$ cat src/rtl/mod_swapchain.sv
// mod_swapchain: two-segment read selector with loop control.
// Switches segment on index wrap, system time or a gpio edge.
module mod_swapchain #(
  parameter int IdxWidth = 15
) (
  input  logic                CLK,
  input  logic                RST,
  input  logic                UPDATE_SETTINGS,
  input  logic                REQ_RD_SEGMENT,
  input  logic [15:0]         REP,
  input  logic [7:0]          TRANSITION_MODE,
  input  logic [63:0]         TRANSITION_VALUE,
  input  logic [63:0]         SYS_TIME,
  input  logic [3:0]          GPIO_IN,
  input  logic [IdxWidth-1:0] IDX0,
  input  logic [IdxWidth-1:0] IDX1,
  output logic                SEGMENT,
  output logic                STOP
);

  localparam logic [1:0] ST_WAIT = 2'd0;
  localparam logic [1:0] ST_FIN  = 2'd1;
  localparam logic [1:0] ST_INF  = 2'd2;

  localparam logic [7:0] MD_SYNC = 8'h00;
  localparam logic [7:0] MD_TIME = 8'h01;
  localparam logic [7:0] MD_GPIO = 8'h02;
  localparam logic [7:0] MD_EXT  = 8'hF0;

  localparam logic [15:0] REP_INF = 16'hFFFF;

  logic [1:0]          r_state;
  logic [1:0]          w_state_nxt;
  logic                r_req_seg;
  logic [15:0]         r_rep;
  logic [7:0]          r_mode;
  logic [63:0]         r_tval;
  logic [1:0]          r_gsel;
  logic                r_gpio_prev;
  logic [IdxWidth-1:0] r_idx0_prev;
  logic [IdxWidth-1:0] r_idx1_prev;
  logic [15:0]         r_cnt;

  logic        w_wrap0;
  logic        w_wrap1;
  logic        w_wrap_req;
  logic        w_wrap_act;
  logic [1:0]  w_gsel_nxt;
  logic        w_gpio_rise;
  logic        w_trig;
  logic        w_same_seg;
  logic [16:0] w_cnt_inc;
  logic        w_hit;
  logic        w_seg_nxt;
  logic        w_stop_nxt;
  logic [15:0] w_cnt_nxt;

  assign w_wrap0     = (r_idx0_prev != '0) && (IDX0 == '0);
  assign w_wrap1     = (r_idx1_prev != '0) && (IDX1 == '0);
  assign w_wrap_req  = r_req_seg ? w_wrap1 : w_wrap0;
  assign w_wrap_act  = SEGMENT ? w_wrap1 : w_wrap0;
  assign w_gsel_nxt  = UPDATE_SETTINGS ? TRANSITION_VALUE[1:0] : r_gsel;
  assign w_gpio_rise = GPIO_IN[r_gsel] & ~r_gpio_prev;
  assign w_same_seg  = (REQ_RD_SEGMENT == SEGMENT);
  assign w_cnt_inc   = {1'b0, r_cnt} + 17'd1;
  assign w_hit       = (w_cnt_inc >= {1'b0, r_rep});

  // Select the pending-transition trigger for the latched mode
  always_comb begin
    w_trig = w_wrap_req;
    unique case (r_mode)
      MD_TIME: w_trig = (SYS_TIME >= r_tval);
      MD_GPIO: w_trig = w_gpio_rise;
      MD_SYNC: w_trig = w_wrap_req;
      MD_EXT:  w_trig = w_wrap_req;
      default: w_trig = w_wrap_req;
    endcase
  end

  // State register
  always_ff @(posedge CLK or posedge RST) begin
    if (RST) r_state <= ST_INF;
    else     r_state <= w_state_nxt;
  end

  // Next-state logic; a new request always wins over a wrap
  always_comb begin
    w_state_nxt = r_state;
    if (UPDATE_SETTINGS) begin
      if (!w_same_seg)         w_state_nxt = ST_WAIT;
      else if (REP == REP_INF) w_state_nxt = ST_INF;
      else                     w_state_nxt = ST_FIN;
    end else if (r_state == ST_WAIT && w_trig) begin
      w_state_nxt = (r_rep == REP_INF) ? ST_INF : ST_FIN;
    end
  end

  // Next values of segment, stop flag and loop counter
  always_comb begin
    w_seg_nxt  = SEGMENT;
    w_stop_nxt = STOP;
    w_cnt_nxt  = r_cnt;
    if (UPDATE_SETTINGS) begin
      w_stop_nxt = 1'b0;
      w_cnt_nxt  = 16'd0;
    end else begin
      case (r_state)
        ST_WAIT: begin
          if (w_trig) begin
            w_seg_nxt  = ~SEGMENT;
            w_stop_nxt = 1'b0;
            w_cnt_nxt  = 16'd0;
          end
        end
        ST_FIN: begin
          if (w_wrap_act && !STOP) begin
            w_cnt_nxt = w_cnt_inc[15:0];
            if (w_hit) w_stop_nxt = 1'b1;
          end
        end
        ST_INF: begin
          if (r_mode == MD_EXT && w_wrap_act)
            w_seg_nxt = ~SEGMENT;
        end
        default: w_seg_nxt = SEGMENT;
      endcase
    end
  end

  // Output and counter registers
  always_ff @(posedge CLK or posedge RST) begin
    if (RST) begin
      SEGMENT <= 1'b0;
      STOP    <= 1'b0;
      r_cnt   <= 16'd0;
    end else begin
      SEGMENT <= w_seg_nxt;
      STOP    <= w_stop_nxt;
      r_cnt   <= w_cnt_nxt;
    end
  end

  // Latch request settings and track previous index / pin levels
  always_ff @(posedge CLK or posedge RST) begin
    if (RST) begin
      r_req_seg   <= 1'b0;
      r_rep       <= REP_INF;
      r_mode      <= MD_SYNC;
      r_tval      <= 64'd0;
      r_gsel      <= 2'd0;
      r_gpio_prev <= 1'b0;
      r_idx0_prev <= '0;
      r_idx1_prev <= '0;
    end else begin
      if (UPDATE_SETTINGS) begin
        r_req_seg <= REQ_RD_SEGMENT;
        r_rep     <= REP;
        r_mode    <= TRANSITION_MODE;
        r_tval    <= TRANSITION_VALUE;
        r_gsel    <= TRANSITION_VALUE[1:0];
      end
      r_gpio_prev <= GPIO_IN[w_gsel_nxt];
      r_idx0_prev <= IDX0;
      r_idx1_prev <= IDX1;
    end
  end

endmodule

$ cat config.mk
export PLATFORM = ihp-sg13g2
export DESIGN_NAME = mod_swapchain
export DESIGN_NICKNAME = d
export VERILOG_FILES = /design/src/rtl/mod_swapchain.sv
export SDC_FILE = /design/constraint.sdc
export NUM_CORES = 1
export LEC_CHECK = 0
export ABC_AREA = 1
export ABC_CLOCK_PERIOD_IN_PS = 3200
export BUFFER_PORTS_ARGS = -buffer_cell sg13g2_buf_2
export CAP_MARGIN = 20
export CORE_ASPECT_RATIO = 1.25
export CORE_MARGIN = 22
export CORE_UTILIZATION = 35
export CTS_CLUSTER_DIAMETER = 40
export CTS_CLUSTER_SIZE = 4
export DETAILED_ROUTE_END_ITERATION = 16
export SYNTH_ARGS = -nofsm -noshare
export SYNTH_HDL_FRONTEND = slang
export SYNTH_SLANG_ARGS = --single-unit
$ cat constraint.sdc
create_clock -name CLK -period 3.2 [get_ports CLK]
set_input_delay 0.64 -clock CLK [delete_from_list [all_inputs] [get_ports CLK]]
set_output_delay 0.64 -clock CLK [all_outputs]
set_load 0.05 [all_outputs]
==> results of run 1 <==
-- through the flow --
stage	power (mW)	setup slack (ps)	util [%]
after floorplan	2.84	1030	-
after global placement	3.00	516	40.4
after detailed placement	3.01	496	40.4
after CTS	5.17	879	44.7
after global routing	5.31	577	44.7
final	5.13	914	44.7
-- state kept, by name, indices dropped and copies added, names as in the netlist --
signal / count
r_gsel: 2
r_gpio_prev: 1
SEGMENT: 1
r_req_seg: 1
r_idx1_prev: 15
r_mode: 8
STOP: 1
r_rep: 16
r_cnt: 16
r_idx0_prev: 15
r_state: 2
r_tval: 64
-- final cells by class --
type	count	area, µm²	share of cell area [%]
Sequential cell	142	6960	41.8
Multi-Input combinational cell	581	5150	31.0
Clock buffer	49	1500	9.05
Inverter	142	778	4.68
Clock inverter	14	76.2	0.458
Timing Repair Buffer	249	2160	13.0
-- routing by layer --
metal	vias to the layer above	routed length (µm)	global-route usage, %
Metal1	3585	-	-
Metal2	2876	15600	17.2
Metal3	88	12800	10.8
Metal5	-	0	0
Metal4	0	434	0.0933
-- logic make-up (layout without fill, tap and decap cells) --
logic type,after synthesis,after routing,synth area share [%]
AO/OA/AOI/OAI,188,188,13.6
XOR/XNOR,15,15,1.66
buffers and inverters,169,454,7.65
flip-flops,142,142,53.0
multiplexers,4,4,0.553
AND/OR/NAND/NOR,374,374,23.5
-- power by group --
part / switching (mW) / internal, mW / total (mW)
clock: 0.636 / 1.49 / 2.13
combinational: 0.247 / 0.179 / 0.426
sequential: 0.0459 / 2.52 / 2.57
-- placed cells by master (no fill, tap or decap), drive strengths merged --
master,netlist,layout
nor2b,12,12
o21ai,108,108
buf,27,298
nand2,166,166
inv,142,156
nand2b,30,30
a21o,1,1
nor4,21,21
dfrbpq,142,142
a22oi,40,40
a21oi,39,39
and2,2,2
or4,1,1
nand3b,3,3
nand4,16,16
nand3,16,16
mux2,4,4
xnor2,14,14
xor2,1,1
and4,1,1
nor3,21,21
nor2,85,85
-- worst max path at each step --
stage | endpoint | slack [ps] | cells past startpoint
after floorplan | r_cnt[5] | 1030 | 20
after global placement | r_cnt[1] | 520 | 29
after detailed placement | r_cnt[1] | 500 | 29
after CTS | r_cnt[0] | 880 | 29
after global routing | r_cnt[15] | 580 | 18
final | r_cnt[2] | 910 | 29
-- worst max-delay path, delay by kind of cell --
| family | cells | cell delay (ps) |
|---|---|---|
| AOI/OAI and AO/OA | 1 | 40 |
| buffers and inverters | 4 | 420 |
| and+or+nand+nor | 24 | 1420 |
==> results.tsv, run 1 <==
metric	value	unit
status	finished, violations left	
failing checks	max-fanout violations	
core box area	37200	µm²
CP Launch Type	input pin	
Slew @ Worst Pin	287	ps
Hold-fix buffers, CTS	0	
Max Cap Viol	0	
TNS Setup	0	ps
minimum clock period	2290	ps
n_diodes	0	
kind of critical path	input pin to flop	
final WL	28.8	mm
arrival time at the worst endpoint	2520	ps
register bit total from synthesis	142	
pins over their fanout limit	1	
htree depth	5	
share of Yosys cell area claimed by the top area cell type	53.0	%
First DRT Iteration DRCs	235	
Initial Util	35.2	%
min-delay src	r_mode[3]	
CTS resizes	0	
Slew Viols, Final	0	
post-synthesis cell count	892	
syn_area_per_cell	14.7	µm²
DRC violations left	0	
Sink Count	142	
CP Capture Type	flop	
post-route cell area	16600	µm²
Core Rows	57	
CP required	3440	ps
Power Density	308	nW/µm²
full die area	56500	µm²
setup bufs post-CTS	0	
tap cell instance count	0	
Tot GR Track Use	6.83	%
skew final	7.63	ps
CTS tree	built	
Clock Latency Late Sink	370	ps
CTS root buf	buf_8	
largest net degree at the start of global routing	17	
Achievable Freq	0.437	GHz
Synth top cells by count	nand2_1 (158), dfrbpq_1 (142), inv_1 (140), o21ai_1 (108), nor2_1 (83)	
placed insts	1114	
TritonCTS Buffers	49	
Largest stage delay, worst path	240	ps
unique cell type count in the Yosys netlist	30	
yosys warns	1	
number of global-route vias before repair	6894	
placed inst area	15000	µm²
Critical Path Slowest Stage Cell	nand3_1	
Avg WL per Cell	24.5	µm
dominant cells by area after synthesis	dfrbpq_1 (53%), nand2_1 (8.7%), o21ai_1 (7.5%)	
critical path startpoint	SYS_TIME[2]	
Port Buffer Count	191	
Net count, final	1355	
Synth area leader	dfrbpq_1	
Reg2Reg Depth	19	
Final period util	71.4	%
Fillers	2283	
DR pass1 iterations	4	
die width	217	µm
Ports	192	
Slew HR	88.6	%
r2r endpoint	r_cnt[2]	
CP max FO	8	
layout cell share with drive strength beyond 1	21.9	%
worst r2r src	r_tval[63]	
DRT antenna net count	0	
Final GP Congestion	0.559	
final hold slack	294	ps
RSZ-0062 raised after global routing	false	
Peak VDD IR	3.08	mV
Netlist Area Pre-Place	13100	µm²
Worst Hold Depth	2	
Layout Cells excl Fill	1177	
DP Wirelength	23.6	mm
Top FF cell, synth	dfrbpq_1	
post-DR vias/cell	5.56	
Seq/Total Area, Yosys	53.0	%
final setup vio count	0	
DR vias	6549	
clock buffer depth	3	
Worst R2R Setup Slack	980	ps
Crit path top cell by count	nand2_1	
first-pass GRT wire length	44.5	mm
Die Height	260	µm
HP Class	flop to flop	
final hold vios	0	
Area growth syn-to-layout	26.8	%
Clock Pin Slew Worst Setup and Hold Paths	20	ps
initial antenna violation count	0	
hold endpoint	r_mode[3]	
Static Leak	1390	nW
count leader, synth	nand2_1	
syn_nets	1082	
grt total ovfl	0	
No activity file was read; power rests on OpenSTA's default activity.
==> run 2, diff against run 1 <==
--- a/config.mk
+++ b/config.mk
@@ -6,7 +6,7 @@
 export NUM_CORES = 1
 export LEC_CHECK = 0
 export ABC_AREA = 1
-export ABC_CLOCK_PERIOD_IN_PS = 3200
+export ABC_CLOCK_PERIOD_IN_PS = 2200
 export BUFFER_PORTS_ARGS = -buffer_cell sg13g2_buf_2
 export CAP_MARGIN = 20
 export CORE_ASPECT_RATIO = 1.25
==> constraint.sdc (replaced) <==
create_clock -name CLK -period 2.2 [get_ports CLK]
set_input_delay 0.44 -clock CLK [delete_from_list [all_inputs] [get_ports CLK]]
set_output_delay 0.44 -clock CLK [all_outputs]
set_load 0.05 [all_outputs]
==> run 2 against run 1 <==
  * Clock-buffer cell count stayed put
  * Highest routed layer unchanged
  * Clock power increased by 45%
  * Largest cell class unchanged
  * Die area unchanged
  * Sequential power increased by 46%
  * Combinational power rose by 49%
  * Register-to-register slack worse by 750 ps
  * Wire length up 0.66%
  * The run still ends with max-fanout violations unresolved
  * Hold slack lost 130 ps
  * Cell count rose by 1.7%
==> results.tsv, run 2 (synthesis results as in run 1) <==
metric	value	unit
number of global-route vias before repair	6839	
arrival time at the worst endpoint	2210	ps
Slew @ Worst Pin	278	ps
layout cell share with drive strength beyond 1	22.6	%
Initial Util	35.2	%
Sink Count	142	
Max Cap Viol	0	
Ports	192	
most common cell after layout, fill and taps aside	buf_2	
Final period util	89.3	%
post-route cell area	16900	µm²
status	finished, violations left	
minimum clock period	1970	ps
clock buffer depth	3	
post-DR vias/cell	5.47	
grt total ovfl	0	
most frequent cells in the layout	buf_2 (195), nand2_1 (158), inv_1 (153), dfrbpq_1 (140), o21ai_1 (108)	
CTS root buf	buf_8	
die width	217	µm
worst r2r src	r_cnt[0]	
placed inst area	15200	µm²
Achievable Freq	0.509	GHz
Worst R2R Setup Slack	230	ps
Static Leak	1360	nW
DR vias	6551	
Slew Viols, Final	0	
Avg WL per Cell	24.2	µm
Pwr Total	7.46	mW
WL Metal3	12.7	mm
max reg flops	64	
n_diodes	0	
TritonCTS Buffers	49	
Metal2 wire length	15.9	mm
Peak VDD IR	10.9	mV
Hold-fix buffers, CTS	0	
Slew HR	88.9	%
critical path startpoint	r_cnt[0]	
Clock Pin Slew Worst Setup and Hold Paths	30	ps
Reg2Reg Depth	18	
Clock Latency Late Sink	370	ps
Core Rows	57	
CP Capture Type	flop	
Worst Hold Depth	1	
Net count, final	1375	
failing checks	max-fanout violations	
register area	6960	µm²
Port Buffer Count	191	
Biggest register	r_tval	
final hold vios	0	
min-delay src	IDX0[0]	
tap cell instance count	0	
multi-input logic area	5180	µm²
Area growth syn-to-layout	28.7	%
DR WL Metal4	451	µm
first-pass GRT wire length	45.0	mm
final hold slack	164	ps
CTS tree	built	
Die Height	260	µm
CP required	2450	ps
DP Wirelength	24.1	mm
final setup vio count	0	
CP max FO	6	
DRT antenna net count	0	
largest registers	r_tval x64, r_cnt x16, r_rep x16	
Tot GR Track Use	6.93	%
kind of critical path	flop to flop	
CP Launch Type	flop	
Final GP Congestion	0.559	
First DRT Iteration DRCs	220	
skew final	7.18	ps
initial antenna violation count	0	
full die area	56500	µm²
Fillers	2321	
DRC violations left	0	
htree depth	5	
pins over their fanout limit	1	
final core occ	45.3	%
TNS Setup	0	ps
final WL	29.0	mm
HP Class	input pin to flop	
core box area	37200	µm²
Power Density	442	nW/µm²
DR pass1 iterations	4	
largest net degree at the start of global routing	17	
[run 2: cell count changes in the layout (fill, tap and decap cells not counted)]
cell	before	now
dfrbpq_2	0	2
nor4_2	0	2
dfrbpq_1	142	140
nor4_1	21	19
buf_8	33	38
buf_2	192	195
buf_1	57	69
[run 2: metal layers]
metal	GRT usage (%)	share of wire [%]	up-vias
Metal2	17.5	55	2850
Metal3	10.9	44	74
Metal4	0.0467	1.6	0
Metal5	0	0	-
Metal1	-	-	3627
[run 2: cell type report]
type | count | area share (%)
Sequential cell | 142 | 41.2
Multi-Input combinational cell | 581 | 30.7
Timing Repair Buffer | 269 | 14.1
Clock buffer | 49 | 8.91
Inverter | 142 | 4.61
Clock inverter | 14 | 0.451
[run 2: metrics by stage]
step           std cells  setup slack [ps]
2_1_floorplan        892               231
3_3_place_gp        1129             -18.7
3_5_place_dp        1129             -55.5
4_1_cts             1192               151
5_1_grt             1197             -10.2
6_report            1197               235
[run 2: report_power, final]
part	internal (mW)	switching, mW	total [mW]
logic	0.272	0.361	0.633
clock network	2.17	0.918	3.09
registers	3.67	0.0684	3.74
total	6.12	1.35	7.46
[run 2: repair_timing]
item | 4_1_cts | 5_1_grt
resized for setup | 0 | 4
setup buffers | 0 | 5
setup endpoints to repair | 0 | 2
[run 2: critical path, cell delays in order (launching register included)]
cell and delay (ps):
dfrbpq_2 210, nand3_1 140, nor2b_2 100, nand3_1 130, nand3b_1 160, inv_2 50, nand2_2 60, nor2_2 90
nand2_2 90, nor3_2 160, xnor2_1 170, inv_2 60, a22oi_1 70, nand2_1 80, nand2_2 40, nand2_2 50
nand2_2 40, nand3_1 90, nand2_2 50
[run 2: worst paths after layout]
kind	end
max reg2reg	STOP
min in group asynchronous	r_cnt[15]
max in group asynchronous	r_tval[16]
max	STOP
min	r_idx0_prev[0]
min reg2reg	r_tval[0]
==> run 3, diff against run 2 <==
--- a/config.mk
+++ b/config.mk
@@ -15,6 +15,7 @@
 export CTS_CLUSTER_DIAMETER = 40
 export CTS_CLUSTER_SIZE = 4
 export DETAILED_ROUTE_END_ITERATION = 16
+export SETUP_SLACK_MARGIN = 0.5
 export SYNTH_ARGS = -nofsm -noshare
 export SYNTH_HDL_FRONTEND = slang
 export SYNTH_SLANG_ARGS = --single-unit
==> run 3 against run 2 <==
  * Clock-buffer cell count unchanged
  * Combinational power up 10%
  * Total power up 0.80%
  * Utilization up 1.7 points
  * Via count up 4.6%
  * Clock power about the same
  * Highest routed layer unchanged
  * Clock skew up 1.9 ps
  * Wire length up 4.3%
  * Largest power group unchanged
  * Non-clock buffer count up 46
  * The run still ends with max-fanout violations unresolved
  * Global-route usage up 0.19 points
  * Critical endpoint unchanged
==> results.tsv, run 3 (synthesis results as in run 1) <==
metric	value	unit
status	finished, violations left	
failing checks	max-fanout violations	
post-DR vias/cell	5.51	
arrival time at the worst endpoint	2120	ps
Metal4 GRT Util	0.272	%
Die Height	260	µm
TritonCTS Buffers	49	
largest registers	r_tval x64, r_cnt x16, r_rep x16	
DRT antenna net count	0	
DR vias	6851	
Sink Count	142	
Metal3 GRT Util	10.9	%
CTS root buf	buf_8	
Biggest register	r_tval	
max reg flops	64	
final hold slack	162	ps
pins over their fanout limit	1	
Slew @ Worst Pin	272	ps
Final period util	85.2	%
Clock Latency Late Sink	370	ps
core box area	37200	µm²
Avg WL per Cell	24.3	µm
gr busiest metal	Metal2	
Core Rows	57	
First DRT Iteration DRCs	262	
Setup crit end	STOP	
Reg2Reg Depth	17	
RSZ-0062 raised after global routing	true	
final setup vio count	0	
internal power	6.15	mW
Area growth syn-to-layout	33.6	%
CTS tree	built	
worst r2r src	r_cnt[0]	
Achievable Freq	0.533	GHz
Hold-fix buffers, CTS	0	
clock buffer depth	3	
minimum clock period	1870	ps
Comb pwr share	9.3	%
kind of critical path	flop to flop	
Initial Util	35.2	%
number of global-route vias before repair	7092	
first-pass GRT wire length	46.4	mm
Net Sw Power	1.37	mW
full die area	56500	µm²
Peak VDD IR	20.0	mV
Final GP Congestion	0.563	
DRC violations left	0	
Tot GR Track Use	7.12	%
most frequent cells in the layout	buf_2 (196), inv_1 (148), dfrbpq_1 (135), nand2_1 (131), buf_1 (114)	
Ports	192	
clock power share	41.0	%
Worst R2R Setup Slack	330	ps
r2r endpoint	STOP	
die width	217	µm
sw frac	18.2	%
grt total ovfl	0	
Port Buffer Count	191	
Clock Pin Slew Worst Setup and Hold Paths	30	ps
Static Leak	1340	nW
HP Class	input pin to flop	
skew final	9.03	ps
CP max FO	3	
n_diodes	0	
initial antenna violation count	0	
Net count, final	1421	
largest net degree at the start of global routing	17	
Slew Viols, Final	0	
Slew HR	89.1	%
most common cell after layout, fill and taps aside	buf_2	
tap cell instance count	0	
CP required	2450	ps
CP Capture Type	flop	
TNS Setup	0	ps
CP Launch Type	flop	
htree depth	5	
critical path startpoint	r_cnt[0]	
final WL	30.3	mm
Power Density	429	nW/µm²
GR Metal2 Demand/Resource	18.1	%
DR pass1 iterations	4	
layout cell share with drive strength beyond 1	26.1	%
DP Wirelength	24.2	mm
final hold vios	0	
Sequential Power Share	49.7	%
Max Cap Viol	0	
run 3: cell count changes in the layout (fill, tap and decap cells not counted), moves of 3 or more:
cell,before,now
inv_1,153,148
dfrbpq_2,2,7
buf_1,69,114
nor4_2,2,5
nand2_1,158,131
nor2_1,83,73
nor4_1,19,16
inv_2,3,7
nor2_2,2,12
buf_8,38,34
nand2_2,8,35
dfrbpq_1,140,135
buf_16,16,20
run 3: critical path, stage by stage (launching register included):
cell and delay [ps]:
dfrbpq_2 180, nand3_1 130, nor2b_2 90, nand3_1 110, nand3b_1 170, inv_2 50, nand2_2 50, nor2_2 90
nand2_2 80, nor3_2 160, nand2_2 110, xnor2_1 120, inv_1 70, a22oi_1 100, nand2_2 70, nand2_2 50
nand3_1 80, nand2_2 50
run 3: power groups by stage:
stage / registers, mW / logic (mW) / clock network [mW]
after global routing: 3.75 / 0.784 / 3.25
final: 3.74 / 0.699 / 3.08
after CTS: 3.74 / 0.691 / 3.13
after global placement: 3.76 / 0.620 / 0
after floorplan: 3.76 / 0.364 / 0
after detailed placement: 3.76 / 0.629 / 0
run 3: per-stage QoR:
step           total power [mW]  std cells  instance area, µm²  setup slack [ps]  utilization, %
2_1_floorplan              4.13        892               13200               353               -
3_3_place_gp               4.38       1128               15200              -145            40.8
3_5_place_dp               4.39       1128               15200              -187            40.8
4_1_cts                    7.56       1239               17500               358            46.9
5_1_grt                    7.79       1243               17500               150            47.1
6_report                   7.52       1243               17500               325            47.1
run 3: final cells by class:
type,instances,area [µm²]
fill,2276,19700
sequential,142,6970
multi-input combinational,581,5370
timing repair buffer,315,2810
clock buffer,49,1500
inverter,142,791
clock inverter,14,76.2
run 3: worst min path at each step:
stage / startpoint / end / slack (ps) / cells past startpoint
final: IDX0[8] / r_idx0_prev[8] / 160 / 1
after global routing: IDX0[8] / r_idx0_prev[8] / 120 / 1
after CTS: IDX1[1] / r_idx1_prev[1] / 140 / 1
after detailed placement: r_tval[0] / r_tval[0] / 290 / 2
after global placement: r_tval[0] / r_tval[0] / 280 / 2
after floorplan: r_tval[0] / r_tval[0] / 270 / 2
run 3: routing by layer:
layer	up-vias	wire length, µm
Metal2	3003	16600
Metal5	-	0
Metal4	0	793
Metal1	3732	-
Metal3	116	12900
run 3: what timing repair did:
| item | 4_1_cts | 5_1_grt |
|---|---|---|
| gates resized for setup | 54 | 9 |
| setup endpoints to repair | 20 | 21 |
| pin swaps | 26 | 7 |
| setup buffers | 48 | 4 |
